[config.mk]
export PLATFORM = ihp-sg13g2
export DESIGN_NAME = ram_arbiter
export DESIGN_NICKNAME = d
export VERILOG_FILES = /design/src/rtl/ram_arbiter.sv
export SDC_FILE = /design/constraint.sdc
export NUM_CORES = 1
export LEC_CHECK = 0
export CELL_PAD_IN_SITES_DETAIL_PLACEMENT = 1
export CELL_PAD_IN_SITES_GLOBAL_PLACEMENT = 2
export CORE_MARGIN = 22
export CORE_UTILIZATION = 35
export DETAILED_ROUTE_END_ITERATION = 6
export DONT_BUFFER_PORTS = 1
export PLACE_DENSITY = 0.76
export SLEW_MARGIN = 5
export SYNTH_ARGS = -nofsm -noshare
export SYNTH_HDL_FRONTEND = slang
export SYNTH_SLANG_ARGS = --single-unit
[constraint.sdc]
create_clock -name clock -period 1.8 [get_ports clock]
set_clock_uncertainty 0.2 [all_clocks]
set_input_delay 0.09 -clock clock [delete_from_list [all_inputs] [get_ports clock]]
set_output_delay 0.09 -clock clock [all_outputs]
set_load 0.05 [all_outputs]
[src/rtl/ram_arbiter.sv]
// ram_arbiter: shares one single-port byte RAM between a video read port and
// a CPU read/write port. Video has fixed priority; each port holds at most
// one access from strobe acceptance until its ack.
// Each access is issued by registering ram_a/ram_d/ram_w. ram_q returns one
// clock later. A 2-entry owner/valid pipeline steers each returning byte to
// vq or cq, and raises the matching one-cycle ack.
//
// Ports:
//   clock, reset        single clock; synchronous active-high reset
//   vstb, va            video read strobe and byte address
//   vack, vq            video completion pulse and read data (held)
//   cstb, ca, cd, cw    CPU strobe, address, write data, type (1=write)
//   cack, cq            CPU completion pulse and data (held)
//   ram_a, ram_d, ram_w registered RAM address, write data, write enable
//   ram_q               RAM read data, valid one clock after ram_a
module ram_arbiter #(
  parameter int AW = 17
) (
  input  logic          clock,
  input  logic          reset,
  input  logic          vstb,
  input  logic [AW-1:0] va,
  output logic          vack,
  output logic [7:0]    vq,
  input  logic          cstb,
  input  logic [AW-1:0] ca,
  input  logic [7:0]    cd,
  input  logic          cw,
  output logic          cack,
  output logic [7:0]    cq,
  output logic [AW-1:0] ram_a,
  output logic [7:0]    ram_d,
  output logic          ram_w,
  input  logic [7:0]    ram_q
);

  typedef enum logic {
    OWN_VIDEO = 1'b0,
    OWN_CPU   = 1'b1
  } owner_t;

  // One slot of the return pipeline. A CPU write carries its byte so that
  // cq can echo it at ack time.
  typedef struct packed {
    logic       valid;
    owner_t     owner;
    logic       write;
    logic [7:0] wdata;
  } stage_t;

  stage_t s1;  // issued last edge; RAM is reading this cycle
  stage_t s2;  // ram_q holds this slot's data this cycle

  // Pending registers: accepted but not yet issued.
  logic          v_pend;
  logic [AW-1:0] v_pa;
  logic          c_pend;
  logic [AW-1:0] c_pa;
  logic [7:0]    c_pd;
  logic          c_pw;

  logic          v_busy, c_busy;
  logic          v_take, c_take;
  logic          v_cand, c_cand;
  logic          issue_v, issue_c;
  logic [AW-1:0] v_addr, c_addr;
  logic [7:0]    c_data;
  logic          c_write;

  // A port stays busy while its access is pending or in either pipeline slot.
  // The slot empties at the edge that raises the ack, so a new strobe is
  // accepted in the ack cycle itself.
  // NOTE: every always_comb output is given a default first so that no path
  // leaves a signal unassigned and infers a latch.
  always_comb begin
    v_busy  = 1'b0;
    c_busy  = 1'b0;
    v_take  = 1'b0;
    c_take  = 1'b0;
    v_cand  = 1'b0;
    c_cand  = 1'b0;
    issue_v = 1'b0;
    issue_c = 1'b0;
    v_addr  = va;
    c_addr  = ca;
    c_data  = cd;
    c_write = cw;

    v_busy = v_pend
           | (s1.valid & (s1.owner == OWN_VIDEO))
           | (s2.valid & (s2.owner == OWN_VIDEO));
    c_busy = c_pend
           | (s1.valid & (s1.owner == OWN_CPU))
           | (s2.valid & (s2.owner == OWN_CPU));

    v_take = vstb & ~v_busy;
    c_take = cstb & ~c_busy;

    v_cand = v_pend | v_take;
    c_cand = c_pend | c_take;

    // Fixed video priority. The CPU can lose at most once in a row, because
    // video stays busy for several cycles after it wins.
    issue_v = v_cand;
    issue_c = c_cand & ~v_cand;

    if (v_pend) begin
      v_addr = v_pa;
    end
    if (c_pend) begin
      c_addr  = c_pa;
      c_data  = c_pd;
      c_write = c_pw;
    end
  end

  // NOTE: all state is updated with non-blocking assignments. Every register
  // then sees pre-edge values, whatever order the statements appear in.
  always_ff @(posedge clock) begin
    if (reset) begin
      v_pend <= 1'b0;
      v_pa   <= '0;
      c_pend <= 1'b0;
      c_pa   <= '0;
      c_pd   <= 8'h00;
      c_pw   <= 1'b0;
      s1     <= '0;
      s2     <= '0;
      ram_a  <= '0;
      ram_d  <= 8'h00;
      ram_w  <= 1'b0;
      vack   <= 1'b0;
      vq     <= 8'h00;
      cack   <= 1'b0;
      cq     <= 8'h00;
    end else begin
      // Capture accepted strobes. The pending flag survives only for a
      // candidate that lost arbitration this cycle.
      if (v_take) begin
        v_pa <= va;
      end
      if (c_take) begin
        c_pa <= ca;
        c_pd <= cd;
        c_pw <= cw;
      end
      v_pend <= v_cand & ~issue_v;
      c_pend <= c_cand & ~issue_c;

      // Issue. ram_a/ram_d hold in idle cycles; ram_w is a single-cycle strobe.
      ram_w <= 1'b0;
      s1    <= '0;
      if (issue_v) begin
        ram_a <= v_addr;
        ram_d <= 8'h00;
        s1    <= '{valid: 1'b1, owner: OWN_VIDEO, write: 1'b0, wdata: 8'h00};
      end else if (issue_c) begin
        ram_a <= c_addr;
        ram_d <= c_data;
        ram_w <= c_write;
        s1    <= '{valid: 1'b1, owner: OWN_CPU, write: c_write, wdata: c_data};
      end

      s2 <= s1;

      // Return: ram_q belongs to s2's access during this cycle.
      vack <= s2.valid & (s2.owner == OWN_VIDEO);
      cack <= s2.valid & (s2.owner == OWN_CPU);
      if (s2.valid && s2.owner == OWN_VIDEO) begin
        vq <= ram_q;
      end
      if (s2.valid && s2.owner == OWN_CPU) begin
        cq <= s2.write ? s2.wdata : ram_q;
      end
    end
  end

endmodule

Word-level counts from Yosys, hierarchy flattened
Index checks and enable logic that the tools add are counted.
W data, S select, Z words.

storage, ports and cells
  input bits = 55
  flip-flop bits (word level) = 92
  output and inout bits = 44
  logic and storage cells = 49

cells by class
  reduce and logical (&&, ||, !) cells = 5
  mux-type cells = 8
  bitwise logic cells = 18

operators with widths
  kind                 number
  $mux W17             3
  $mux W11             2
  $mux W8              2
  $and A1 B1 Y1        8
  $not A1 Y1           6
  $or A1 B1 Y1         4
  $reduce_or A3 Y1     1
  $logic_and A1 B1 Y1  2
  $reduce_bool A2 Y1   1
  $reduce_or A2 Y1     1
  $mux W1              1

Logic depth before layout (Yosys ltp)
Gate-level depths: netlist of the first run.

  depth after elaboration = 9
  gate-level depth with buffers = 7

Worst setup path after synthesis of the first run
OpenSTA, ideal clock, no wires.

  kind = register to register
  from = register s2[9] (netlist bit)
  to = register ram_a[10]
  required time = 1.471 ns
  library setup time = 0.129 ns
  buffers on the path = 2
  data arrival time = 0.905 ns
  setup slack = 0.566 ns
  cell stages (with the launch flop) = 8
  clock period less this slack = 1.234 ns
  cells stage by stage = dfrbpq_1 -> nand2b_2 -> buf_8 -> nand3_1 -> nor2_2 -> buf_8 -> a22oi_1 -> o21ai_1

on the way
  word-level cells in the longest chain between the ends = 8
  elaborated cells on any way between the ends = 14
  classes of those cells = mux: 1; bitwise: 12; reduce/logical: 1

ends and longest elaborated chain
  element                       line  source
  from (decl)                   52    stage_t s2;
  from (signal assigned)        128   s2 <= '0;
  from (signal assigned)        164   s2 <= s1;
  $not A1 Y1                    91    | (s2.valid & (s2.owner == OWN_VIDEO));
  $and A1 B1 Y1                 91
  $or A1 B1 Y1                  91
  $not A1 Y1                    96    v_take = vstb & ~v_busy;
  $and A1 B1 Y1                 96
  $not A1 Y1                    -
  $and A1 B1 Y1                 105   issue_c = c_cand & ~v_cand;
  $reduce_bool A2 Y1 (no line)  -
  to (signal assigned)          154   ram_a <= v_addr;
  to (signal assigned)          158   ram_a <= c_addr;
  to (decl)                     31    output logic [AW-1:0] ram_a,

Several ways; a longest one is shown, not always the timed one.
A chain may end at the register's enable or synchronous reset.

Worst setup path after layout of the first run
  from = register s2[10] (netlist bit)
  to = register c_pa[3]

on the way
  word-level cells in the longest chain between the ends = 4

ends and longest elaborated chain
  element               line  source
  $and A1 B1 Y1         94    | (s2.valid & (s2.owner == OWN_CPU));
  $or A1 B1 Y1          94
  $not A1 Y1            97    c_take = cstb & ~c_busy;
  $and A1 B1 Y1         97
  to (signal assigned)  124   c_pa <= '0;
  to (signal assigned)  143   c_pa <= ca;
  to (decl)             58    logic [AW-1:0] c_pa;

No other way between the ends.

==> flow_metrics.py, run 1 <==
metrics = {
    "global_route": {
        "antenna_found_initial": 0,
        "overflow": 0,
        "grt_pass1_wl_um": 26520,
        "grt_pass1_vias": 3656,
        "grt_util_all_layers_pct": 6.627,
        "grt_start_max_net_pins": 37,
    },
    "synthesis": {
        "syn_avg_cell_area_um2": 17.59,
        "syn_inst": 424,
        "seq_area_frac_synth_pct": 60.44,
        "synth.ff_latch_count": 92,
        "synth.cell_area_um2": 7457,
        "yosysUniqueCellTypes": 25,
        "ys_warn_count": 1,
    },
    "final_layout": {
        "drive_gt1_share_pct": 3.943,
        "multiInputGateArea_um2": 2671,
        "fillers": 1395,
        "final_cell_mix": "dfrbpq_1 (92), tiehi (92), dlygate4sd3_1 (80)",
        "final_nets": 687,
        "syn2layout_area_growth_pct": 37.59,
        "antenna_cells": 0,
        "seqCellArea_um2": 4507,
    },
    "timing": {
        "min_period_ns": 1.667,
        "relSlewSlack_pct": 85.75,
        "period_share_pct": 92.62,
        "totalNegativeSetupSlack_ns": 0,
        "slew_viol_final": 0,
        "hold_viol_final": 0,
        "rsz0062_at_grt": "no",
        "worst_pin_slew_ns": 0.3573,
        "drv_fanout": 1,
        "timing.hold.ws_ns": 0.01942,
        "max_freq_ghz": 0.5998,
        "setup_viol": 0,
    },
    "floorplanning": {
        "row_count": 38,
        "die_x_um": 190.0,
        "die_h_um": 190.0,
        "die_area_um2": 36090,
        "tap_cells": 0,
        "io_pins": 99,
        "core-area_um2": 20890,
        "start_util_pct": 35.70,
    },
    "critical_path": {
        "cp_common_cell": "nand2_2",
        "reg2reg_depth": 7,
        "arrival_ns": 1.64,
        "crit_chain": "nand2_2 > and3_2 > nand2_2 > buf_1 > nand2_1 > a21oi_1 > dlygate4sd3_1",
        "crit_fanout": 7,
        "slowest_delay_ns": 0.40,
        "worstSetupPathType": "register to register",
        "required_ns": 1.77,
        "crit_slowest_cell": "dlygate4sd3_1",
        "critPathCaptureType": "register",
        "start_kind": "register",
    },
    "drt": {
        "via_per_inst": 5.224,
        "drc": 0,
        "drtPass1Iterations": 4,
        "num_vias": 3312,
        "drt_first_iter_violations": 102,
        "postRouteAntennaNets": 0,
        "wirelength_um": 17470,
        "routedWlPerCell_um": 27.56,
    },
    "clock_network": {
        "cts_sinks": 92,
        "clock_path_buffers": 2,
        "tritoncts": "built",
        "cts_inserted_buffers": 17,
        "clkLatencyLatePin_ns": 0.29,
        "h-tree-depth": 4,
        "cts_root_buf": "buf_8",
        "clk_pin_slew_ns": 0.03,
    },
    "pwr": {
        "max-vdd-ir-drop_mv": 9.007,
        "total_power_w": 0.005397,
        "power_leakage_nw": 677.3,
        "p_per_area_nw_per_um2": 526.0,
    },
    "placed_design": {
        "dp_hpwl_um": 12330,
        "port-buffer-count": 0,
        "gp_congestion": 0.5229,
    },
    "worst_hold_path": {
        "worstHoldPathCells": 2,
        "hold_class": "input port to register",
    },
    "flow_run": {
        "drv_cap": 0,
    },
    "run_status": {
        "violations": "max-fanout violations",
        "outcome": "finished with violations",
    },
}
==> per-layer routing <==
metal / share of wire (%) / routed length (um) / track usage, % / up-vias
Metal3: 45 / 7787 / 10.76 / 11
Metal1: - / - / - / 1824
Metal2: 55 / 9660 / 16.38 / 1477
Metal5: 0 / 0 / 0 / -
Metal4: 0.14 / 24 / 0 / 0
==> cells by family (layout without fill, tap and decap cells) <==
family	after synthesis	count (layout)	share of synthesized area (%)
flops	92	92	60.44
compound gates	110	110	13.79
other cells	1	92	0.09733
mux	8	8	1.947
simple gates	184	184	20.07
buf+inv	29	148	3.650
==> Yosys cell counts, drive strengths merged <==
cell type / count / area share (%)
a21oi: 77 / 9.4
a22oi: 17 / 2.5
and2: 25 / 3.0
and3: 2 / 0.34
buf: 27 / 3.5
dfrbpq: 92 / 60
inv: 2 / 0.15
mux2: 8 / 1.9
nand2: 81 / 8.0
nand2b: 12 / 1.6
nand3: 2 / 0.24
nor2: 38 / 3.8
nor2b: 13 / 1.6
nor3: 9 / 1.2
o21ai: 16 / 1.9
or2: 1 / 0.12
or3: 1 / 0.17
tiehi: 1 / 0.097
==> repair_timing <==
| item | 4_1_cts | 5_1_grt |
|---|---|---|
| endpoints found under the hold margin | 92 | 3 |
| hold buffers | 79 | 1 |
| setup buffers | 0 | 7 |
| resized for setup | 0 | 1 |
| endpoints found under the setup margin | 0 | 13 |
==> state kept, by name, summed over array words and instances, names as in the netlist <==
| signal | flops |
|---|---|
| c_pw | 1 |
| c_pend | 1 |
| s1 | 11 |
| c_pd | 8 |
| ram_d | 8 |
| vq | 8 |
| cack | 1 |
| ram_a | 17 |
| cq | 8 |
| c_pa | 17 |
| vack | 1 |
| s2 | 11 |
==> report_power, final <==
| part | switching, W | total, W | internal (W) |
|---|---|---|---|
| combinational | 0.000188 | 0.000380 | 0.000193 |
| sequential | 0.000144 | 0.00306 | 0.00291 |
| clock | 0.000623 | 0.00196 | 0.00133 |
==> final cells by class <==
| type | count | share of cell area (%) |
|---|---|---|
| sequential | 92 | 43.93 |
| clock buffer | 17 | 7.303 |
| tie | 92 | 6.508 |
| multi-input combinational | 302 | 26.03 |
| timing repair buffer | 125 | 15.92 |
| inverter | 2 | 0.1061 |
| clock inverter | 4 | 0.2122 |
==> final timing paths <==
| kind | startpoint | end | slack [ns] |
|---|---|---|---|
| worst max-delay path | s2[10]$_SDFF_PP0_ | c_pa[3]$_SDFFE_PP0P_ | 0.13 |
| worst min-delay path | reset | c_pa[4]$_SDFFE_PP0P_ | 0.02 |
| worst max register to register | s2[10]$_SDFF_PP0_ | c_pa[3]$_SDFFE_PP0P_ | 0.13 |
| worst min register to register | s1[0]$_SDFF_PP0_ | s2[0]$_SDFF_PP0_ | 0.05 |
==> worst max-delay path: cells and delay by family (launching register included) <==
| family | cells | cell delay (ns) |
|---|---|---|
| DFF | 1 | 0.20 |
| buffers and inverters | 2 | 0.57 |
| and+or+nand+nor | 4 | 0.51 |
| AOI/OAI and AO/OA | 1 | 0.08 |
==> stage by stage <==
| step | area [um2] | cells | utilization (%) | worst slack, ns |
|---|---|---|---|---|
| global route | 10260 | 634 | 49.11 | 0.01005 |
| global placement | 8081 | 519 | 38.68 | 0.3762 |
| floorplan | 8118 | 515 | - | 0.5661 |
| finish | 10260 | 634 | 49.11 | 0.1329 |
| detailed placement | 8081 | 519 | 38.68 | 0.2588 |
| CTS | 10140 | 619 | 48.55 | 0.02086 |
No activity file was read; power rests on OpenSTA's default activity.
==> run 2: changes to the inputs <==
==> constraint.sdc (replaced) <==
create_clock -name clock -period 1.8 [get_ports clock]
set_clock_uncertainty 0.2 [all_clocks]
set_input_delay 0.09 -clock clock [delete_from_list [all_inputs] [get_ports clock]]
set_output_delay 0.09 -clock clock [all_outputs]
set_load 0.1 [all_outputs]
==> flow_metrics.py, run 2 (same netlist as run 1, synthesis figures left out) <==
metrics = {
    "critical_path": {
        "critPathCaptureType": "register",
        "r2r-end": "c_pa[15]$_SDFFE_PP0P_",
        "crit_fanout": 8,
        "crit_slowest_cell": "dlygate4sd3_1",
        "arrival_ns": 1.66,
        "worstSetupPathType": "register to register",
        "crit_chain": "nand2_2 > and3_2 > nand2_2 > buf_4 > buf_2 > nand2_1 > a21oi_1 > dlygate4sd3_1",
        "reg2reg_from": "s2[9]$_SDFF_PP0_",
        "cp_common_cell": "nand2_2",
        "reg2reg_depth": 8,
        "crit_end": "c_pa[15]$_SDFFE_PP0P_",
        "r2r_slack_ns": 0.12,
        "setup.worst_path.start": "s2[9]$_SDFF_PP0_",
        "start_kind": "register",
        "required_ns": 1.77,
        "slowest_delay_ns": 0.39,
    },
    "floorplanning": {
        "die_area_um2": 36090,
        "die_h_um": 190.0,
        "io_pins": 99,
        "row_count": 38,
        "tap_cells": 0,
        "die_x_um": 190.0,
        "core-area_um2": 20890,
        "start_util_pct": 35.70,
    },
    "placed_design": {
        "gp_congestion": 0.5213,
        "port-buffer-count": 0,
        "dp_hpwl_um": 12400,
        "dp_cells": 561,
    },
    "clock_network": {
        "clkLatencyLatePin_ns": 0.29,
        "clk_pin_slew_ns": 0.03,
        "clock_path_buffers": 2,
        "tritoncts": "built",
        "cts_sinks": 92,
        "h-tree-depth": 4,
        "cts_inserted_buffers": 17,
        "cts_root_buf": "buf_8",
    },
    "global_route": {
        "grt_pass1_wl_um": 26430,
        "grt.metal4_usage_pct": 0,
        "overflow": 0,
        "antenna_found_initial": 0,
        "grt-busiest-layer": "Metal2",
        "grt_util_all_layers_pct": 6.557,
        "grt_start_max_net_pins": 40,
        "grt_util_metal2_pct": 16.71,
        "grtUsagemetal3_pct": 10.25,
        "grt_pass1_vias": 3790,
    },
    "run_status": {
        "outcome": "finished with violations",
        "violations": "max-fanout violations",
    },
    "drt": {
        "wirelength_um": 17300,
        "via_per_inst": 5.219,
        "drtPass1Iterations": 4,
        "postRouteAntennaNets": 0,
        "routedWlPerCell_um": 25.97,
        "drc": 0,
        "drt_first_iter_violations": 156,
        "num_vias": 3476,
    },
    "pwr": {
        "p_per_area_nw_per_um2": 526.7,
        "max-vdd-ir-drop_mv": 5.592,
        "power_leakage_nw": 665.2,
    },
    "timing": {
        "rsz0062_at_grt": "no",
        "hold_viol_final": 0,
        "drv_fanout": 1,
        "slew_viol_final": 0,
        "relSlewSlack_pct": 82.05,
        "worst_pin_slew_ns": 0.4500,
        "max_freq_ghz": 0.5946,
        "min_period_ns": 1.682,
        "totalNegativeSetupSlack_ns": 0,
        "setup_viol": 0,
        "period_share_pct": 93.43,
    },
    "final_layout": {
        "syn2layout_area_growth_pct": 40.24,
        "fillers": 1398,
        "antenna_cells": 0,
        "finalNonFillerCells": 666,
        "top_regs": "c_pa: 17 flops, ram_a: 17 flops",
        "final_cell_mix": "dfrbpq_1 (92), tiehi (92), nand2_1 (79), buf_1 (79), a21oi_1 (77)",
        "drive_gt1_share_pct": 4.204,
        "final_nets": 719,
        "seqCellArea_um2": 4507,
        "multiInputGateArea_um2": 2671,
    },
    "worst_hold_path": {
        "hold_class": "input port to register",
    },
    "flow_run": {
        "drv_cap": 0,
    },
}
run 2: routing by layer:
layer | up-vias | wire, um
Metal1 | 1889 | -
Metal2 | 1561 | 9495
Metal3 | 26 | 7666
Metal4 | 0 | 135
Metal5 | - | 0
run 2: how the worst min path moves through the flow:
stage / from / endpoint / slack (ns) / cells past startpoint
after global placement: reset / c_pa[15]$_SDFFE_PP0P_ / -0.01 / 1
after CTS: reset / c_pa[14]$_SDFFE_PP0P_ / 0.001 / 2
final: reset / c_pa[14]$_SDFFE_PP0P_ / 0.02 / 2
after detailed placement: reset / c_pa[15]$_SDFFE_PP0P_ / -0.01 / 1
after floorplan: ca[0] / c_pa[0]$_SDFFE_PP0P_ / -0.004 / 2
after global routing: reset / c_pa[14]$_SDFFE_PP0P_ / 0.006 / 2
run 2: timing repair:
item | 4_1_cts | 5_1_grt
hold endpoints to repair | 92 | 0
hold buffers | 75 | 0
gates resized for setup | 0 | 3
setup endpoints to repair | 0 | 2
setup buffers | 0 | 3
run 2: final cells by class:
cell class | count | area share [%]
tie cells | 92 | 6.384
multi-input cells | 302 | 25.54
clock inverters | 4 | 0.2082
flip-flops and latches | 92 | 43.10
repair buffers | 157 | 17.51
inverters | 2 | 0.1041
clock buffers | 17 | 7.165
run 2: per-stage QoR:
step / total power [W] / cell area [um2] / util, % / worst slack [ns] / hold WS [ns]
floorplan: 0.003369 / 8118 / - / 0.5648 / -0.004243
global placement: 0.003443 / 8393 / 40.18 / 0.3946 / -0.01446
detailed placement: 0.003452 / 8393 / 40.18 / 0.3283 / -0.01311
CTS: 0.005551 / 10390 / 49.73 / 0.01539 / 0.001069
global route: 0.005680 / 10460 / 50.06 / 0.01363 / 0.006305
finish: 0.005508 / 10460 / 50.06 / 0.1182 / 0.01677
run 2: power breakdown:
group          total [W]  switching, W  internal (W)
sequential       0.00295     0.0000396       0.00291
clock            0.00196      0.000623       0.00134
combinational   0.000596      0.000399      0.000196
total            0.00551       0.00106       0.00445
run 2: worst max-delay path: cells and delay by family, from the launching register on:
kind                   cells  cell delay [ns]
DFF                        1             0.19
AOI/OAI and AO/OA          1             0.07
buffers and inverters      3             0.64
and+or+nand+nor            4             0.46
==> run 3: changes to the inputs <==
--- a/config.mk
+++ b/config.mk
@@ -5,13 +5,15 @@
 export SDC_FILE = /design/constraint.sdc
 export NUM_CORES = 1
 export LEC_CHECK = 0
+export ABC_AREA = 1
+export ABC_CLOCK_PERIOD_IN_PS = 1800
 export CELL_PAD_IN_SITES_DETAIL_PLACEMENT = 1
 export CELL_PAD_IN_SITES_GLOBAL_PLACEMENT = 2
 export CORE_MARGIN = 22
 export CORE_UTILIZATION = 35
 export DETAILED_ROUTE_END_ITERATION = 6
 export DONT_BUFFER_PORTS = 1
-export PLACE_DENSITY = 0.76
+export PLACE_DENSITY = 0.79
 export SLEW_MARGIN = 5
 export SYNTH_ARGS = -nofsm -noshare
 export SYNTH_HDL_FRONTEND = slang
==> flow_metrics.py, run 3 <==
metrics = {
    "critical_path": {
        "start_kind": "register",
        "arrival_ns": 1.59,
        "worstSetupPathType": "register to register",
        "critPathCaptureType": "register",
        "required_ns": 1.77,
        "reg2reg_depth": 7,
        "crit_fanout": 8,
    },
    "pwr": {
        "seqPwrFrac_pct": 52.2,
        "intPower_w": 0.004537,
        "p_switching_w": 0.001265,
        "p_per_area_nw_per_um2": 529.2,
        "combinationalPowerShare_pct": 13.9,
        "max-vdd-ir-drop_mv": 10.92,
        "power_leakage_nw": 761.8,
        "pwr-share-clk_pct": 33.9,
        "netSwitchingFraction_pct": 21.79,
    },
    "timing": {
        "relSlewSlack_pct": 81.68,
        "drv_fanout": 1,
        "worst_pin_slew_ns": 0.4594,
        "rsz0062_at_grt": "no",
        "min_period_ns": 1.619,
        "setup_viol": 0,
        "slew_viol_final": 0,
        "totalNegativeSetupSlack_ns": 0,
        "period_share_pct": 89.95,
        "hold_viol_final": 0,
        "fin_ws_ns": 0.1809,
        "max_freq_ghz": 0.6176,
    },
    "final_layout": {
        "antenna_cells": 0,
        "syn2layout_area_growth_pct": 30.55,
        "fillers": 1656,
        "final_nets": 842,
        "top_regs": "c_pa: 17 flops, ram_a: 17 flops",
        "drive_gt1_share_pct": 3.676,
        "final_cell_mix": "nand2_1 (117), dfrbpq_1 (92), tiehi (92)",
        "layout_commonest_cell": "nand2_1",
    },
    "clock_network": {
        "cts_inserted_buffers": 17,
        "clk_pin_slew_ns": 0.03,
        "cts_sinks": 92,
        "clkLatencyLatePin_ns": 0.30,
        "clock_path_buffers": 2,
        "tritoncts": "built",
        "h-tree-depth": 4,
        "cts_root_buf": "buf_8",
        "postCtsSetupBuffers": 0,
    },
    "floorplanning": {
        "die_h_um": 198.9,
        "row_count": 40,
        "die_area_um2": 39570,
        "core-area_um2": 23370,
        "die_x_um": 198.9,
        "io_pins": 99,
        "start_util_pct": 35.94,
        "tap_cells": 0,
    },
    "placed_design": {
        "dp_hpwl_um": 14680,
        "dp_slack_ns": 0.2028,
        "port-buffer-count": 0,
        "gp_congestion": 0.5292,
    },
    "drt": {
        "drt_first_iter_violations": 133,
        "routedWlPerCell_um": 23.86,
        "wirelength_um": 18830,
        "postRouteAntennaNets": 0,
        "via_per_inst": 5.084,
        "num_vias": 4011,
        "drc": 0,
        "drtPass1Iterations": 4,
    },
    "synthesis": {
        "synthTopCellsByCount": "nand2_1 (117), dfrbpq_1 (92), inv_1 (87)",
        "synth.ff_latch_count": 92,
        "syn_avg_cell_area_um2": 14.71,
        "yosys.area.top_type_share_pct": 53.66,
        "synth_flop_cell": "dfrbpq_1",
        "seq_area_frac_synth_pct": 53.66,
        "syn_inst": 571,
        "synth.cell_area_um2": 8399,
        "synth_top_cell_by_area": "dfrbpq_1",
        "ys_warn_count": 1,
        "yosysMostFrequentCell": "nand2_1",
        "yosysUniqueCellTypes": 22,
        "synthTopCellsByArea": "dfrbpq_1 (54%), nand2_1 (10%), inv_1 (5.6%)",
    },
    "global_route": {
        "grt_util_all_layers_pct": 6.541,
        "overflow": 0,
        "grt_start_max_net_pins": 27,
        "antenna_found_initial": 0,
        "grt_pass1_vias": 4430,
        "grt_pass1_wl_um": 29010,
    },
    "flow_run": {
        "drv_cap": 0,
    },
    "run_status": {
        "violations": "max-fanout violations",
        "outcome": "finished with violations",
    },
    "worst_hold_path": {
        "hold_class": "input port to register",
        "worstHoldPathCells": 6,
    },
}
[run 3: final timing paths]
path,start,endpoint,slack [ns]
worst max-delay path,c_pend$_SDFF_PP0_,c_pa[15]$_SDFFE_PP0P_,0.18
worst min-delay path,cstb,s1[9]$_SDFF_PP0_,0.01
worst max register to register,c_pend$_SDFF_PP0_,c_pa[15]$_SDFFE_PP0P_,0.18
worst min register to register,s1[6]$_SDFF_PP0_,s2[6]$_SDFF_PP0_,0.05
[run 3: timing repair]
action | in CTS | in global routing
resized for setup | 0 | 1
endpoints found under the setup margin | 0 | 13
endpoints found under the hold margin | 92 | 0
hold buffers | 53 | 0
[run 3: cells by family after synthesis]
group	share of synthesized area, %
AND/OR/NAND/NOR	24.32
buffers and inverters	10.76
AO/OA/AOI/OAI	11.17
flip-flops	53.66
other	0.08641
[run 3: layout make-up]
cell class | count | area (um2) | area share, %
Clock buffer | 17 | 749.3 | 6.834
Clock inverter | 4 | 21.77 | 0.1986
Inverter | 90 | 502.6 | 4.584
Multi-Input combinational cell | 349 | 2981 | 27.19
Sequential cell | 92 | 4507 | 41.11
Tie cell | 92 | 667.7 | 6.090
Timing Repair Buffer | 145 | 1535 | 14.00
[run 3: worst max-delay path, stage by stage, from the launching register on]
cell,delay [ns]
dfrbpq_1,0.24
nor2_1,0.08
nand3_1,0.25
buf_1,0.21
buf_1,0.13
buf_1,0.16
o21ai_1,0.16
a21oi_1,0.06
[run 3: stage by stage]
stage	total power, W	instances	hold slack (ns)	instance area (um2)	util (%)
3_5_place_dp	0.003773	711	-0.03681	9297	39.78
4_1_cts	0.005857	785	0.03116	10930	46.79
2_1_floorplan	0.003639	662	0.003767	9059	-
5_1_grt	0.006012	789	0.05343	10960	46.92
3_3_place_gp	0.003753	711	-0.03935	9297	39.78
6_report	0.005803	789	0.01218	10960	46.92
[run 3: power groups by stage]
stage | registers, W | clock network (W) | logic, W
after detailed placement | 0.00305 | 0 | 0.000720
after CTS | 0.00303 | 0.00202 | 0.000811
after global routing | 0.00304 | 0.00209 | 0.000889
after floorplan | 0.00329 | 0 | 0.000353
final | 0.00303 | 0.00197 | 0.000806
after global placement | 0.00305 | 0 | 0.000704
[run 3: routing by layer]
layer   vias to the layer above  routed length, um  track usage (%)
Metal5                        -                  0                0
Metal4                        0                109                0
Metal3                       28               8894            11.10
Metal2                     1784               9823            15.53
Metal1                     2199                  -                -
